===== src/rtl/btn_scan_pkg.sv =====
// -----------------------------------------------------------------------------
// btn_scan_pkg
// Shared definitions for the time-shared button debouncer:
//   state_t    - scheduler FSM states (IDLE, TRACK, COMMIT)
//   clog2      - ceiling log2, usable in constant expressions
//   sel_width  - width of a channel index for a given channel count (>= 1)
// -----------------------------------------------------------------------------
package btn_scan_pkg;

    typedef enum logic [1:0] {
        IDLE   = 2'd0,
        TRACK  = 2'd1,
        COMMIT = 2'd2
    } state_t;

    function automatic int clog2(input int n);
        int r;
        r = 0;
        for (int i = 0; i < 31; i++) begin
            if ((1 << i) < n) r = i + 1;
        end
        return r;
    endfunction

    function automatic int sel_width(input int n);
        return (clog2(n) < 1) ? 1 : clog2(n);
    endfunction

endpackage


===== src/rtl/btn_scan_ctrl_rr_pick.sv =====
// -----------------------------------------------------------------------------
// rr_pick
// Combinational round-robin first-one finder. Searches req starting at ptr and
// wrapping (ptr, ptr+1, ..., N-1, 0, ..., ptr-1); reports the first set bit.
// Ports:
//   req   in  N  request vector
//   ptr   in  W  search start index (must be < N)
//   valid out 1  at least one request is set
//   idx   out W  index of the winning request (ptr when valid = 0)
// -----------------------------------------------------------------------------
module rr_pick #(
    parameter int N = 4,
    parameter int W = 2
) (
    input  logic [N-1:0] req,
    input  logic [W-1:0] ptr,
    output logic         valid,
    output logic [W-1:0] idx
);

    always_comb begin
        // NOTE: every output gets a default before the loop, so no path
        // through this block leaves a value unassigned and no latch is inferred.
        valid = 1'b0;
        idx   = ptr;
        for (int k = 0; k < N; k++) begin
            int c;
            c = int'(ptr) + k;
            if (c >= N) c = c - N;
            if (!valid && req[c]) begin
                valid = 1'b1;
                idx   = W'(c);
            end
        end
    end

endmodule


===== src/rtl/btn_scan_ctrl.sv =====
// -----------------------------------------------------------------------------
// btn_scan_ctrl
// Debounces N_BTN push buttons with one shared settle counter. Synchronized
// levels are compared against the committed clean state; a round-robin
// scheduler grants the counter to one mismatching channel, and the change is
// committed only after the new level holds for 2^CNT_W consecutive cycles.
// Ports:
//   clk      in  1      system clock
//   rst_n    in  1      asynchronous active-low reset
//   dirty    in  N_BTN  raw asynchronous button pins
//   clean    out N_BTN  debounced level, 1 = pressed (polarity-normalized)
//   press    out N_BTN  one-cycle pulse when clean[i] goes 0->1
//   released out N_BTN  one-cycle pulse when clean[i] goes 1->0
//                       ("release" is a reserved word in SystemVerilog)
//   busy     out 1      counter granted (state != IDLE)
//   sel      out SEL_W  channel currently or last granted
// -----------------------------------------------------------------------------
module btn_scan_ctrl
    import btn_scan_pkg::*;
#(
    parameter  int N_BTN      = 4,
    parameter  int CNT_W      = 16,
    parameter  bit ACTIVE_LOW = 1'b1,
    localparam int SEL_W      = sel_width(N_BTN)
) (
    input  logic             clk,
    input  logic             rst_n,
    input  logic [N_BTN-1:0] dirty,
    output logic [N_BTN-1:0] clean,
    output logic [N_BTN-1:0] press,
    output logic [N_BTN-1:0] released,
    output logic             busy,
    output logic [SEL_W-1:0] sel
);

    logic [N_BTN-1:0] lvl;
    logic [N_BTN-1:0] sync1;
    logic [N_BTN-1:0] sync2;
    logic [N_BTN-1:0] mismatch;
    logic [SEL_W-1:0] ptr;
    logic [SEL_W-1:0] next_ptr;
    logic [SEL_W-1:0] pick_idx;
    logic             pick_valid;
    logic [CNT_W-1:0] cnt;
    state_t           state;

    // Normalize so that 1 always means "pressed" from here on.
    assign lvl      = dirty ^ {N_BTN{ACTIVE_LOW}};
    assign mismatch = sync2 ^ clean;

    // Channel after the granted one, wrapping at N_BTN (which need not be a
    // power of two).
    assign next_ptr = (sel == SEL_W'(N_BTN - 1)) ? '0 : sel + SEL_W'(1);

    always_ff @(posedge clk or negedge rst_n) begin
        if (!rst_n) begin
            sync1 <= '0;
            sync2 <= '0;
        end else begin
            // NOTE: non-blocking assignments let sync2 take the old sync1,
            // forming two real flops rather than collapsing into one.
            sync1 <= lvl;
            sync2 <= sync1;
        end
    end

    rr_pick #(
        .N (N_BTN),
        .W (SEL_W)
    ) u_rr_pick (
        .req   (mismatch),
        .ptr   (ptr),
        .valid (pick_valid),
        .idx   (pick_idx)
    );

    always_ff @(posedge clk or negedge rst_n) begin
        if (!rst_n) begin
            state    <= IDLE;
            busy     <= 1'b0;
            sel      <= '0;
            ptr      <= '0;
            cnt      <= '0;
            clean    <= '0;
            press    <= '0;
            released <= '0;
        end else begin
            // Event pulses only live for the cycle after a commit.
            press    <= '0;
            released <= '0;
            case (state)
                IDLE: begin
                    if (pick_valid) begin
                        sel   <= pick_idx;
                        cnt   <= '0;
                        state <= TRACK;
                        busy  <= 1'b1;
                    end
                end
                TRACK: begin
                    if (!mismatch[sel]) begin
                        // Bounced back: give up the counter and move past
                        // this channel so it cannot monopolize the scan.
                        ptr   <= next_ptr;
                        state <= IDLE;
                        busy  <= 1'b0;
                    end else if (&cnt) begin
                        state <= COMMIT;
                    end else begin
                        cnt <= cnt + CNT_W'(1);
                    end
                end
                COMMIT: begin
                    clean[sel]    <= ~clean[sel];
                    press[sel]    <= ~clean[sel];
                    released[sel] <= clean[sel];
                    ptr           <= next_ptr;
                    state         <= IDLE;
                    busy          <= 1'b0;
                end
                default: begin
                    state <= IDLE;
                    busy  <= 1'b0;
                end
            endcase
        end
    end

endmodule


===== config.mk =====
export PLATFORM = asap7
export DESIGN_NAME = btn_scan_ctrl
export DESIGN_NICKNAME = d
export VERILOG_FILES = /design/src/rtl/btn_scan_pkg.sv /design/src/rtl/btn_scan_ctrl_rr_pick.sv /design/src/rtl/btn_scan_ctrl.sv
export SDC_FILE = /design/constraint.sdc
export NUM_CORES = 1
export LEC_CHECK = 0
export ABC_AREA = 0
export BUFFER_PORTS_ARGS = -buffer_cell BUFx3_ASAP7_75t_R
export CAP_MARGIN = 20
export CORE_UTILIZATION = 40
export CORNER = BC
export DETAILED_ROUTE_END_ITERATION = 8
export SLEW_MARGIN = 20
export SYNTH_ARGS = -nofsm -noshare
export SYNTH_HDL_FRONTEND = slang
export SYNTH_HIERARCHICAL = 1
export SYNTH_MINIMUM_KEEP_SIZE = 0
export SYNTH_SLANG_ARGS = --single-unit

===== constraint.sdc =====
# times in ps, capacitances in fF
create_clock -name clk -period 330 [get_ports clk]
set_input_delay 16.5 -clock clk [delete_from_list [all_inputs] [get_ports clk]]
set_output_delay 16.5 -clock clk [all_outputs]
set_load 1 [all_outputs]

==> impl_metrics.env, run 1 <==
export IMPL_grt_util_all_layers_pct=5.45
export IMPL_rows=32
export IMPL_syn_area_per_cell_um2=0.146
export IMPL_slew_viol_final=0
export IMPL_period_minus_slack_ps=275
export IMPL_rsz0062_at_grt="false"
export IMPL_syn_inst=221
export IMPL_async_flop_share_pct=100
export IMPL_crit_fanout=15
export IMPL_power_density_nw_per_um2=14100
export IMPL_comb_power_share_pct=43.1
export IMPL_setup_viol=0
export IMPL_syn2layout_area_growth_pct=21.3
export IMPL_yosys_warnings=33
export IMPL_seq_power_share_pct=36.5
export IMPL_synth_adder_area_share_pct=0
export IMPL_insertion_delay_ps=41
export IMPL_routed_via_density=5.76
export IMPL_die_w_um=11.0
export IMPL_ys_flop_type="DFFASRHQNx1"
export IMPL_status="complete, no violations"
export IMPL_start_util_pct=41.9
export IMPL_hold_viol_final=0
export IMPL_cpPeakStageDelay_ps=60
export IMPL_maxCapViolations=0
export IMPL_first_global_vias=1925
export IMPL_crit_chain="OR4x2 -> OR3x2 -> OR5x1 -> AO21x2 -> OA211x2 -> OAI22x1"
export IMPL_critPathCaptureType="register"
export IMPL_synth_distinct_cells=38
export IMPL_grt_max_degree=25
export IMPL_irDropWorstVdd_mv=3.28
export IMPL_place_inst=342
export IMPL_core_um2=77.0
export IMPL_p_clk_share_pct=20.5
export IMPL_syn_area_um2=32.3
export IMPL_dr_total_vias=2109
export IMPL_timing_hold_ws_ps=8.76
export IMPL_worstSetupPathDepth=6
export IMPL_arrival_ps=301
export IMPL_fin_cells=366
export IMPL_synth_comb_area_leader="simple AND/OR/NAND/NOR gates"
export IMPL_wl_um=506
export IMPL_root_buffer="BUFx2"
export IMPL_start_kind="register"
export IMPL_rr_worst_depth=6
export IMPL_switchingPower_mw=0.232
export IMPL_place_gp_congestion=0.543
export IMPL_p_leak_nw=18.5
export IMPL_port_buffers=20
export IMPL_drc=0
export IMPL_worstMarginPinSlew_ps=76.7
export IMPL_yosysSeqAreaShare_pct=50.5
export IMPL_fin_skew_ps=4.18
export IMPL_grt_overflow=0
export IMPL_whs_path_depth=5
export IMPL_h_tree_depth=2
export IMPL_hp_class="in -> reg"
export IMPL_synth_xor_area_share_pct=4.97
export IMPL_ant_nets=0
export IMPL_timing_slew_headroom_pct=76.0
export IMPL_synthSimpleGateAreaFrac_pct=19.6
export IMPL_drive_above_1_share_pct=31.1
export IMPL_fmax_mhz=3630
export IMPL_diodes=0
export IMPL_criticalPathCategory="reg -> reg"
export IMPL_nets=307
export IMPL_fin_tns_setup_ps=0
export IMPL_firstDrtPassIters=3
export IMPL_fin_crit_sh_pct=83.4
export IMPL_synth_seq_cells=43
export IMPL_dp_hpwl_um=356
export IMPL_clock_sinks=43
export IMPL_p_int_mw=0.320
export IMPL_path_delay_family="simple AND/OR/NAND/NOR gates"
export IMPL_critPathBufInv=0
export IMPL_cts_resized_gates=0
export IMPL_clockBufferDepth=2
export IMPL_grt_pass1_wl_um=868
export IMPL_die_h_um=11.0
export IMPL_drt_iter0_drc=22
export IMPL_synth_compound_area_share_pct=16.0
export IMPL_cp_required_ps=356
export IMPL_cts_tree="done"
export IMPL_cp_slowest_cell="DFFASRHQNx1"
export IMPL_swShare_pct=42.1
export IMPL_dieArea_um2=121
export IMPL_cts_inserted_buffers=5
export IMPL_routedWlPerCell_um=1.38
export IMPL_clk_pin_slew_worst_paths_ps=31
export IMPL_num_io_pins=21
-- logic make-up after synthesis --
group           after synthesis
simple gates                 65
buf+inv                      56
xor+xnor                     10
other cells                   1
flops                        43
compound gates               46
-- worst paths after layout --
path                       slack [ps]       end     start
min                                 9  sync1[1]  dirty[1]
min reg2reg                        32  sync2[0]  sync1[0]
max in group asynchronous         260    sel[1]     rst_n
min in group asynchronous          10    cnt[6]     rst_n
max reg2reg                        55    cnt[2]    cnt[1]
max                                55    cnt[2]    cnt[1]
-- power groups by stage --
stage                     registers (mW)  logic (mW)  clock network, mW
after floorplan                    0.185       0.231                  0
after global placement             0.206       0.232                  0
after detailed placement           0.206       0.234                  0
after CTS                          0.202       0.239              0.116
after global routing               0.204       0.251              0.121
final                              0.201       0.238              0.113
-- layout by cell type (no fill, tap or decap), types with 6 or more instances in the layout --
| cell type | count |
|---|---|
| AND3x1 | 7 |
| XNOR2x2 | 6 |
| OR3x1 | 11 |
| AND2x2 | 11 |
| OA211x2 | 7 |
| NOR2x1 | 7 |
| NAND2x1 | 7 |
| BUFx2 | 21 |
| AO21x1 | 15 |
| DFFASRHQNx1 | 43 |
| BUFx3 | 21 |
| INVx1 | 48 |
| TIEHIx1 | 43 |
| OAI21x1 | 9 |
-- sequential cells by signal, indices dropped and copies added (netlist names) --
signal and count:
sync1 4, sel 2, clean 4, released 4, busy 1, cnt 16, ptr 2, state 2
press 4, sync2 4
-- Yosys cell counts (2+ instances only) --
| master | count | area share, % |
|---|---|---|
| DFFASRHQNx1 | 43 | 50 |
| NAND2x1 | 7 | 1.9 |
| BUFx6f | 2 | 0.90 |
| OR3x4 | 3 | 1.2 |
| XNOR2x2 | 6 | 3.0 |
| OAI21x1 | 9 | 3.3 |
| AND3x1 | 7 | 1.9 |
| OR3x1 | 11 | 3.0 |
| AND5x1 | 5 | 1.8 |
| OAI22x1 | 3 | 1.4 |
| OA211x2 | 7 | 2.5 |
| OR4x1 | 4 | 1.3 |
| OA21x2 | 4 | 1.3 |
| XOR2x2 | 4 | 2.0 |
| OA22x2 | 3 | 1.4 |
| NOR2x1 | 7 | 1.9 |
| BUFx2 | 3 | 0.68 |
| AO21x1 | 15 | 4.1 |
| AND2x2 | 11 | 3.0 |
| OR2x4 | 2 | 0.72 |
| INVx1 | 48 | 6.5 |
-- stage by stage --
stage	worst slack [ps]	cell area [µm²]	utilization [%]	power (mW)
after floorplan	68.1	34.1	-	0.416
after global placement	64.0	37.2	48.4	0.439
after detailed placement	60.8	37.2	48.4	0.440
after CTS	54.7	39.2	50.9	0.556
after global routing	47.9	39.2	50.9	0.575
final	54.8	39.2	50.9	0.552
-- cell type report --
type / count / area [µm²]
clock inverters: 2 / 0.175
repair buffers: 37 / 3.00
fillers: 415 / 37.8
well taps: 64 / 1.87
flip-flops and latches: 43 / 16.3
tie cells: 43 / 1.88
multi-input cells: 121 / 13.1
inverters: 50 / 2.23
clock buffers: 6 / 0.598
-- layer usage --
layer / GRT usage, % / wire length [µm]
M2: 12.6 / 213
M4: 1.85 / 30
M7: 0 / 0
M3: 10.7 / 250
M6: 0 / 0
M5: 1.51 / 12
-- tightest hold or removal path, cell delays in order --
cell and delay (ps):
BUFx2 10, BUFx3 11, BUFx2 12, INVx1 4
BUFx2 12
-- timing repair --
item / CTS / global route
setup buffers: 0 / 0
endpoints found under the setup margin: 0 / 0
endpoints found under the hold margin: 47 / 0
hold buffers: 16 / 0
Power figures use the tool's default switching activity.
==> inputs of run 2 (changes only) <==
Settings changed: ABC_AREA 0 to 1.
Clock period 330 ps to 261 ps, I/O delays scaled along.
==> impl_metrics.env, run 2 <==
export IMPL_status="complete, no violations"
export IMPL_crit_chain="XOR2x2 -> BUFx3 -> NAND2x1 -> AOI21x1 -> NOR2x1 -> INVx2 -> OR4x1 -> AND3x4 -> AOI21x1 -> BUFx6f -> NAND2x1 -> NAND2x2"
export IMPL_timing_hold_ws_ps=2.65
export IMPL_cpPeakStageDelay_ps=49
export IMPL_hold_path_startpoint="dirty[0]"
export IMPL_final_common_cell="NAND2x1"
export IMPL_routedWlPerCell_um=1.40
export IMPL_place_gp_congestion=0.507
export IMPL_cp_startpoint="sync2[2]"
export IMPL_wl_m4_um=28
export IMPL_h_tree_depth=2
export IMPL_synth_top_area_share_pct=37.0
export IMPL_die_h_um=12.5
export IMPL_hp_class="in -> reg"
export IMPL_fin_crit_sh_pct=98.1
export IMPL_synth_area_leaders="DFFASRHQNx1, NAND2x1, NAND2x2"
export IMPL_p_int_mw=0.585
export IMPL_diodes=0
export IMPL_grt_pass1_wl_mm=1.22
export IMPL_routed_via_density=5.57
export IMPL_m2_length_um=296
export IMPL_irDropWorstVdd_mv=10.5
export IMPL_rows=38
export IMPL_syn2layout_area_growth_pct=21.1
export IMPL_dr_total_vias=2875
export IMPL_multi_input_area_um2=23.9
export IMPL_dieArea_um2=156
export IMPL_syn_area_per_cell_um2=0.131
export IMPL_first_global_vias=2763
export IMPL_place_inst=487
export IMPL_final_cell_area_um2=53.4
export IMPL_reg2reg_from="sync2[2]"
export IMPL_maxCapViolations=0
export IMPL_seq_power_share_pct=20.0
export IMPL_critPathCaptureType="register"
export IMPL_start_util_pct=41.2
export IMPL_top_register="cnt"
export IMPL_firstDrtPassIters=2
export IMPL_arrival_ps=285
export IMPL_core_um2=107
export IMPL_synth_distinct_cells=33
export IMPL_largest_reg_flops=16
export IMPL_fmax_mhz=3910
export IMPL_syn_inst=336
export IMPL_synth_seq_cells=43
export IMPL_slew_viol_final=0
export IMPL_ant_nets=0
export IMPL_async_flop_share_pct=100
export IMPL_syn_area_um2=44.1
export IMPL_drive_above_1_share_pct=29.5
export IMPL_setup_viol=0
export IMPL_worstMarginPinSlew_ps=150
export IMPL_wl_um=723
export IMPL_yosysSeqAreaShare_pct=37.0
export IMPL_cp_slowest_cell="DFFASRHQNx1"
export IMPL_start_kind="register"
export IMPL_insertion_delay_ps=43
export IMPL_num_io_pins=21
export IMPL_synthTopCellsByCount="NAND2x1, INVx1, DFFASRHQNx1"
export IMPL_wl_m3_um=377
export IMPL_placedInstanceArea_um2=50.8
export IMPL_cp_required_ps=290
export IMPL_clock_sinks=43
export IMPL_power_density_nw_per_um2=22900
export IMPL_p_leak_nw=27.7
export IMPL_fin_skew_ps=5.07
export IMPL_clk_pin_slew_worst_paths_ps=35
export IMPL_nets=445
export IMPL_final_cell_mix="NAND2x1, INVx1, DFFASRHQNx1, TIEHIx1, BUFx3"
export IMPL_criticalPathCategory="reg -> reg"
export IMPL_clockBufferDepth=2
export IMPL_p_clk_share_pct=10.8
export IMPL_top_layer="M5"
export IMPL_drc=0
export IMPL_timing_slew_headroom_pct=53.2
export IMPL_grt_max_degree=44
export IMPL_root_buffer="BUFx2"
export IMPL_crit_fanout=16
export IMPL_switchingPower_mw=0.637
export IMPL_drt_iter0_drc=45
export IMPL_synth_largest_area_cell="DFFASRHQNx1"
export IMPL_ys_flop_type="DFFASRHQNx1"
export IMPL_swShare_pct=52.1
export IMPL_power_mw=1.22
export IMPL_yosysMostFrequentCell="NAND2x1"
export IMPL_grt_overflow=0
export IMPL_grt_util_all_layers_pct=6.09
export IMPL_fillers=622
export IMPL_yosys_warnings=33
export IMPL_die_w_um=12.5
export IMPL_period_minus_slack_ps=256
export IMPL_dp_hpwl_um=543
export IMPL_rsz0062_at_grt="true"
export IMPL_hold_viol_final=0
export IMPL_comb_power_share_pct=69.2
export IMPL_cts_tree="done"
export IMPL_seq_area_um2=16.3
export IMPL_port_buffers=20
export IMPL_fin_cells=516
export IMPL_cts_inserted_buffers=5
[run 2: what timing repair did]
action,4_1_cts,5_1_grt
setup endpoints to repair,15,16
resized for setup,0,5
hold buffers,14,0
pin swaps,1,6
endpoints found under the hold margin,47,0
setup buffers,3,4
[run 2: path summary, 6_finish.rpt]
kind                             to  slack (ps)  cells after the start
setup / recovery            cnt[15]           5                     12
hold reg to reg            sync2[0]          31                      1
max in group asynchronous    sel[1]         211                      3
hold / removal             sync1[0]           3                      5
min in group asynchronous    cnt[5]          11                      3
setup reg to reg            cnt[15]           5                     12
[run 2: layout make-up]
| type | instances | share of cell area [%] |
|---|---|---|
| Inverter | 63 | 5.49 |
| Tie cell | 43 | 3.52 |
| Clock buffer | 5 | 0.683 |
| Sequential cell | 43 | 30.5 |
| Multi-Input combinational cell | 221 | 44.7 |
| Timing Repair Buffer | 62 | 10.3 |
| Tap cell | 76 | 4.15 |
| Clock inverter | 3 | 0.546 |
[run 2: worst max-delay path, delay by kind of cell (launching register included)]
kind / cells / cell delay, ps
AND/OR/NAND/NOR: 6 / 93
flip-flops: 1 / 49
buffers and inverters: 3 / 45
AO/OA/AOI/OAI: 2 / 19
XOR/XNOR: 1 / 29
[run 2: kinds of logic after synthesis]
family                 Yosys count  synth area share (%)
AO/OA/AOI/OAI                   44                  11.0
AND/OR/NAND/NOR                169                  39.5
other                            1                0.0992
XOR/XNOR                         8                  2.98
flip-flops                      43                  37.0
buffers and inverters           71                  9.43
[run 2: per-layer routing]
metal	global-route usage, %	vias to the layer above
M1	-	1169
M2	13.7	1616
M3	12.9	70
M4	1.44	20
M5	1.52	0
M6	0	0
M7	0	-
[run 2: metrics by stage]
stage	TNS (ps)	setup slack, ps	util (%)
after floorplan	-235	-21.9	-
after global placement	0	1.51	47.5
after detailed placement	-0.156	-0.0972	47.5
after CTS	0	3.45	49.3
after global routing	-35.1	-3.68	49.9
final	0	4.96	49.9
[run 2: power by group through the flow]
stage / registers, mW / logic (mW) / clock network, mW
3_3_place_gp: 0.249 / 0.807 / 0
3_5_place_dp: 0.249 / 0.807 / 0
6_report: 0.244 / 0.846 / 0.132
5_1_grt: 0.247 / 0.885 / 0.141
2_1_floorplan: 0.239 / 0.701 / 0
4_1_cts: 0.244 / 0.824 / 0.135
==> inputs of run 3 (changes only) <==
==> constraint.sdc (replaced) <==
# times in ps, capacitances in fF
create_clock -name clk -period 261 [get_ports clk]
set_input_delay 26.1 -clock clk [delete_from_list [all_inputs] [get_ports clk]]
set_output_delay 26.1 -clock clk [all_outputs]
set_load 1 [all_outputs]
==> impl_metrics.env, run 3 (synthesized netlist as in run 2, its figures left out) <==
export IMPL_grt_pass1_wl_mm=1.22
export IMPL_cts_tree="done"
export IMPL_criticalPathCategory="reg -> reg"
export IMPL_grt_util_all_layers_pct=6.06
export IMPL_grtUsagem3_pct=12.8
export IMPL_drc=0
export IMPL_arrival_ps=285
export IMPL_timing_hold_ws_ps=-0.148
export IMPL_irDropWorstVdd_mv=10.5
export IMPL_fmax_mhz=3910
export IMPL_routedWlPerCell_um=1.41
export IMPL_drive_above_1_share_pct=28.7
export IMPL_rows=38
export IMPL_p_int_mw=0.584
export IMPL_power_density_nw_per_um2=23000
export IMPL_worstMarginPinSlew_ps=110
export IMPL_fin_crit_sh_pct=98.1
export IMPL_final_cell_area_um2=53.0
export IMPL_cpPeakStageDelay_ps=49
export IMPL_wl_um=720
export IMPL_insertion_delay_ps=43
export IMPL_largest_reg_flops=16
export IMPL_violations="negative hold slack"
export IMPL_status="finished with violations"
export IMPL_swShare_pct=52.2
export IMPL_routed_via_density=5.59
export IMPL_num_io_pins=21
export IMPL_fin_skew_ps=5.07
export IMPL_p_leak_nw=27.4
export IMPL_hold_viol_final=1
export IMPL_timing_slew_headroom_pct=65.6
export IMPL_dp_hpwl_um=543
export IMPL_clk_pin_slew_worst_paths_ps=35
export IMPL_ant_nets=0
export IMPL_maxCapViolations=0
export IMPL_die_w_um=12.5
export IMPL_rsz0062_at_grt="true"
export IMPL_critPathBufInv=3
export IMPL_critPathCaptureType="register"
export IMPL_syn2layout_area_growth_pct=20.2
export IMPL_crit_chain="XOR2x2 -> BUFx3 -> NAND2x1 -> AOI21x1 -> NOR2x1 -> INVx2 -> OR4x1 -> AND3x4 -> AOI21x1 -> BUFx6f -> NAND2x1 -> NAND2x2"
export IMPL_first_global_vias=2747
export IMPL_place_gp_congestion=0.507
export IMPL_diodes=0
export IMPL_drt_iter0_drc=43
export IMPL_final_common_cell="NAND2x1"
export IMPL_final_cell_mix="NAND2x1, INVx1, DFFASRHQNx1, TIEHIx1, BUFx3"
export IMPL_crit_fanout=16
export IMPL_clockBufferDepth=2
export IMPL_die_h_um=12.5
export IMPL_hp_class="in -> async"
export IMPL_path_delay_family="simple AND/OR/NAND/NOR gates"
export IMPL_cp_required_ps=290
export IMPL_switchingPower_mw=0.637
export IMPL_placedInstanceArea_um2=50.8
export IMPL_firstDrtPassIters=2
export IMPL_nets=440
export IMPL_start_kind="register"
export IMPL_grtUsagem4_pct=1.44
export IMPL_busiest_layer="M2"
export IMPL_pre_cts_ws_ps=-0.0972
export IMPL_layout_setup_ws_ps=5.03
export IMPL_cp_slowest_cell="DFFASRHQNx1"
export IMPL_root_buffer="BUFx2"
export IMPL_h_tree_depth=2
export IMPL_slew_viol_final=0
export IMPL_start_util_pct=41.2
export IMPL_seq_power_share_pct=20.0
export IMPL_setup_viol=0
export IMPL_period_minus_slack_ps=256
export IMPL_grt_max_degree=44
export IMPL_power_mw=1.22
export IMPL_dieArea_um2=156
export IMPL_globalRoutem2Util_pct=13.7
export IMPL_grt_overflow=0
export IMPL_cts_inserted_buffers=5
export IMPL_fin_util_pct=49.6
export IMPL_top_register="cnt"
export IMPL_core_um2=107
export IMPL_clock_sinks=43
export IMPL_port_buffers=20
export IMPL_p_clk_share_pct=10.8
export IMPL_dr_total_vias=2854
export IMPL_comb_power_share_pct=69.2
run 3: cell count changes in the layout (fill, tap and decap cells not counted):
cell   change
BUFx2      -5
run 3: final cells by class:
cell class	count	area, µm²
flip-flops and latches	43	16.3
inverters	63	2.93
tie cells	43	1.88
fillers	607	53.9
clock inverters	3	0.292
well taps	76	2.22
multi-input cells	221	23.9
repair buffers	57	5.15
clock buffers	5	0.365
run 3: per-stage QoR:
stage | TNS, ps | std cells
floorplan | -235 | 378
detailed placement | -0.156 | 487
finish | 0 | 511
global placement | 0 | 487
global route | -35.9 | 511
CTS | 0 | 507
run 3: worst reg2reg max path, stage by stage (launching register included):
cell         delay (ps)
DFFASRHQNx1          49
XOR2x2               29
BUFx3                18
NAND2x1              10
AOI21x1               9
NOR2x1               13
INVx2                 7
OR4x1                27
AND3x4               22
AOI21x1              11
BUFx6f               21
NAND2x1              17
NAND2x2               8
run 3: per-layer routing:
metal  wire length, µm  vias up
M2                 297     1604
M6                   0        0
M3                 376       71
M7                   0        -
M4                  28       20
M5                  18        0
M1                   -     1159
run 3: power by group through the flow:
stage / Clock [mW] / Combinational, mW / Sequential, mW
final: 0.132 / 0.844 / 0.244
after global routing: 0.141 / 0.884 / 0.247
after CTS: 0.135 / 0.822 / 0.244
after detailed placement: 0 / 0.807 / 0.249
after global placement: 0 / 0.807 / 0.249
after floorplan: 0 / 0.701 / 0.239
run 3: what timing repair did:
| action | in CTS | in global routing |
|---|---|---|
| setup buffers | 3 | 4 |
| gates resized for setup | 0 | 5 |
| endpoints found under the setup margin | 15 | 16 |
| endpoints found under the hold margin | 47 | 0 |
| pin swaps | 1 | 6 |
| hold buffers | 9 | 0 |
run 3: final timing paths:
check,slack [ps],to,cells past startpoint,startpoint
worst max register to register,5,cnt[15],12,sync2[2]
worst min register to register,31,sync2[2],1,sync1[2]
min in group clk,4,sync1[0],4,dirty[0]
max in group asynchronous,227,sel[1],2,rst_n
worst max-delay path,5,cnt[15],12,sync2[2]
worst min-delay path,-0.1,cnt[5],2,rst_n
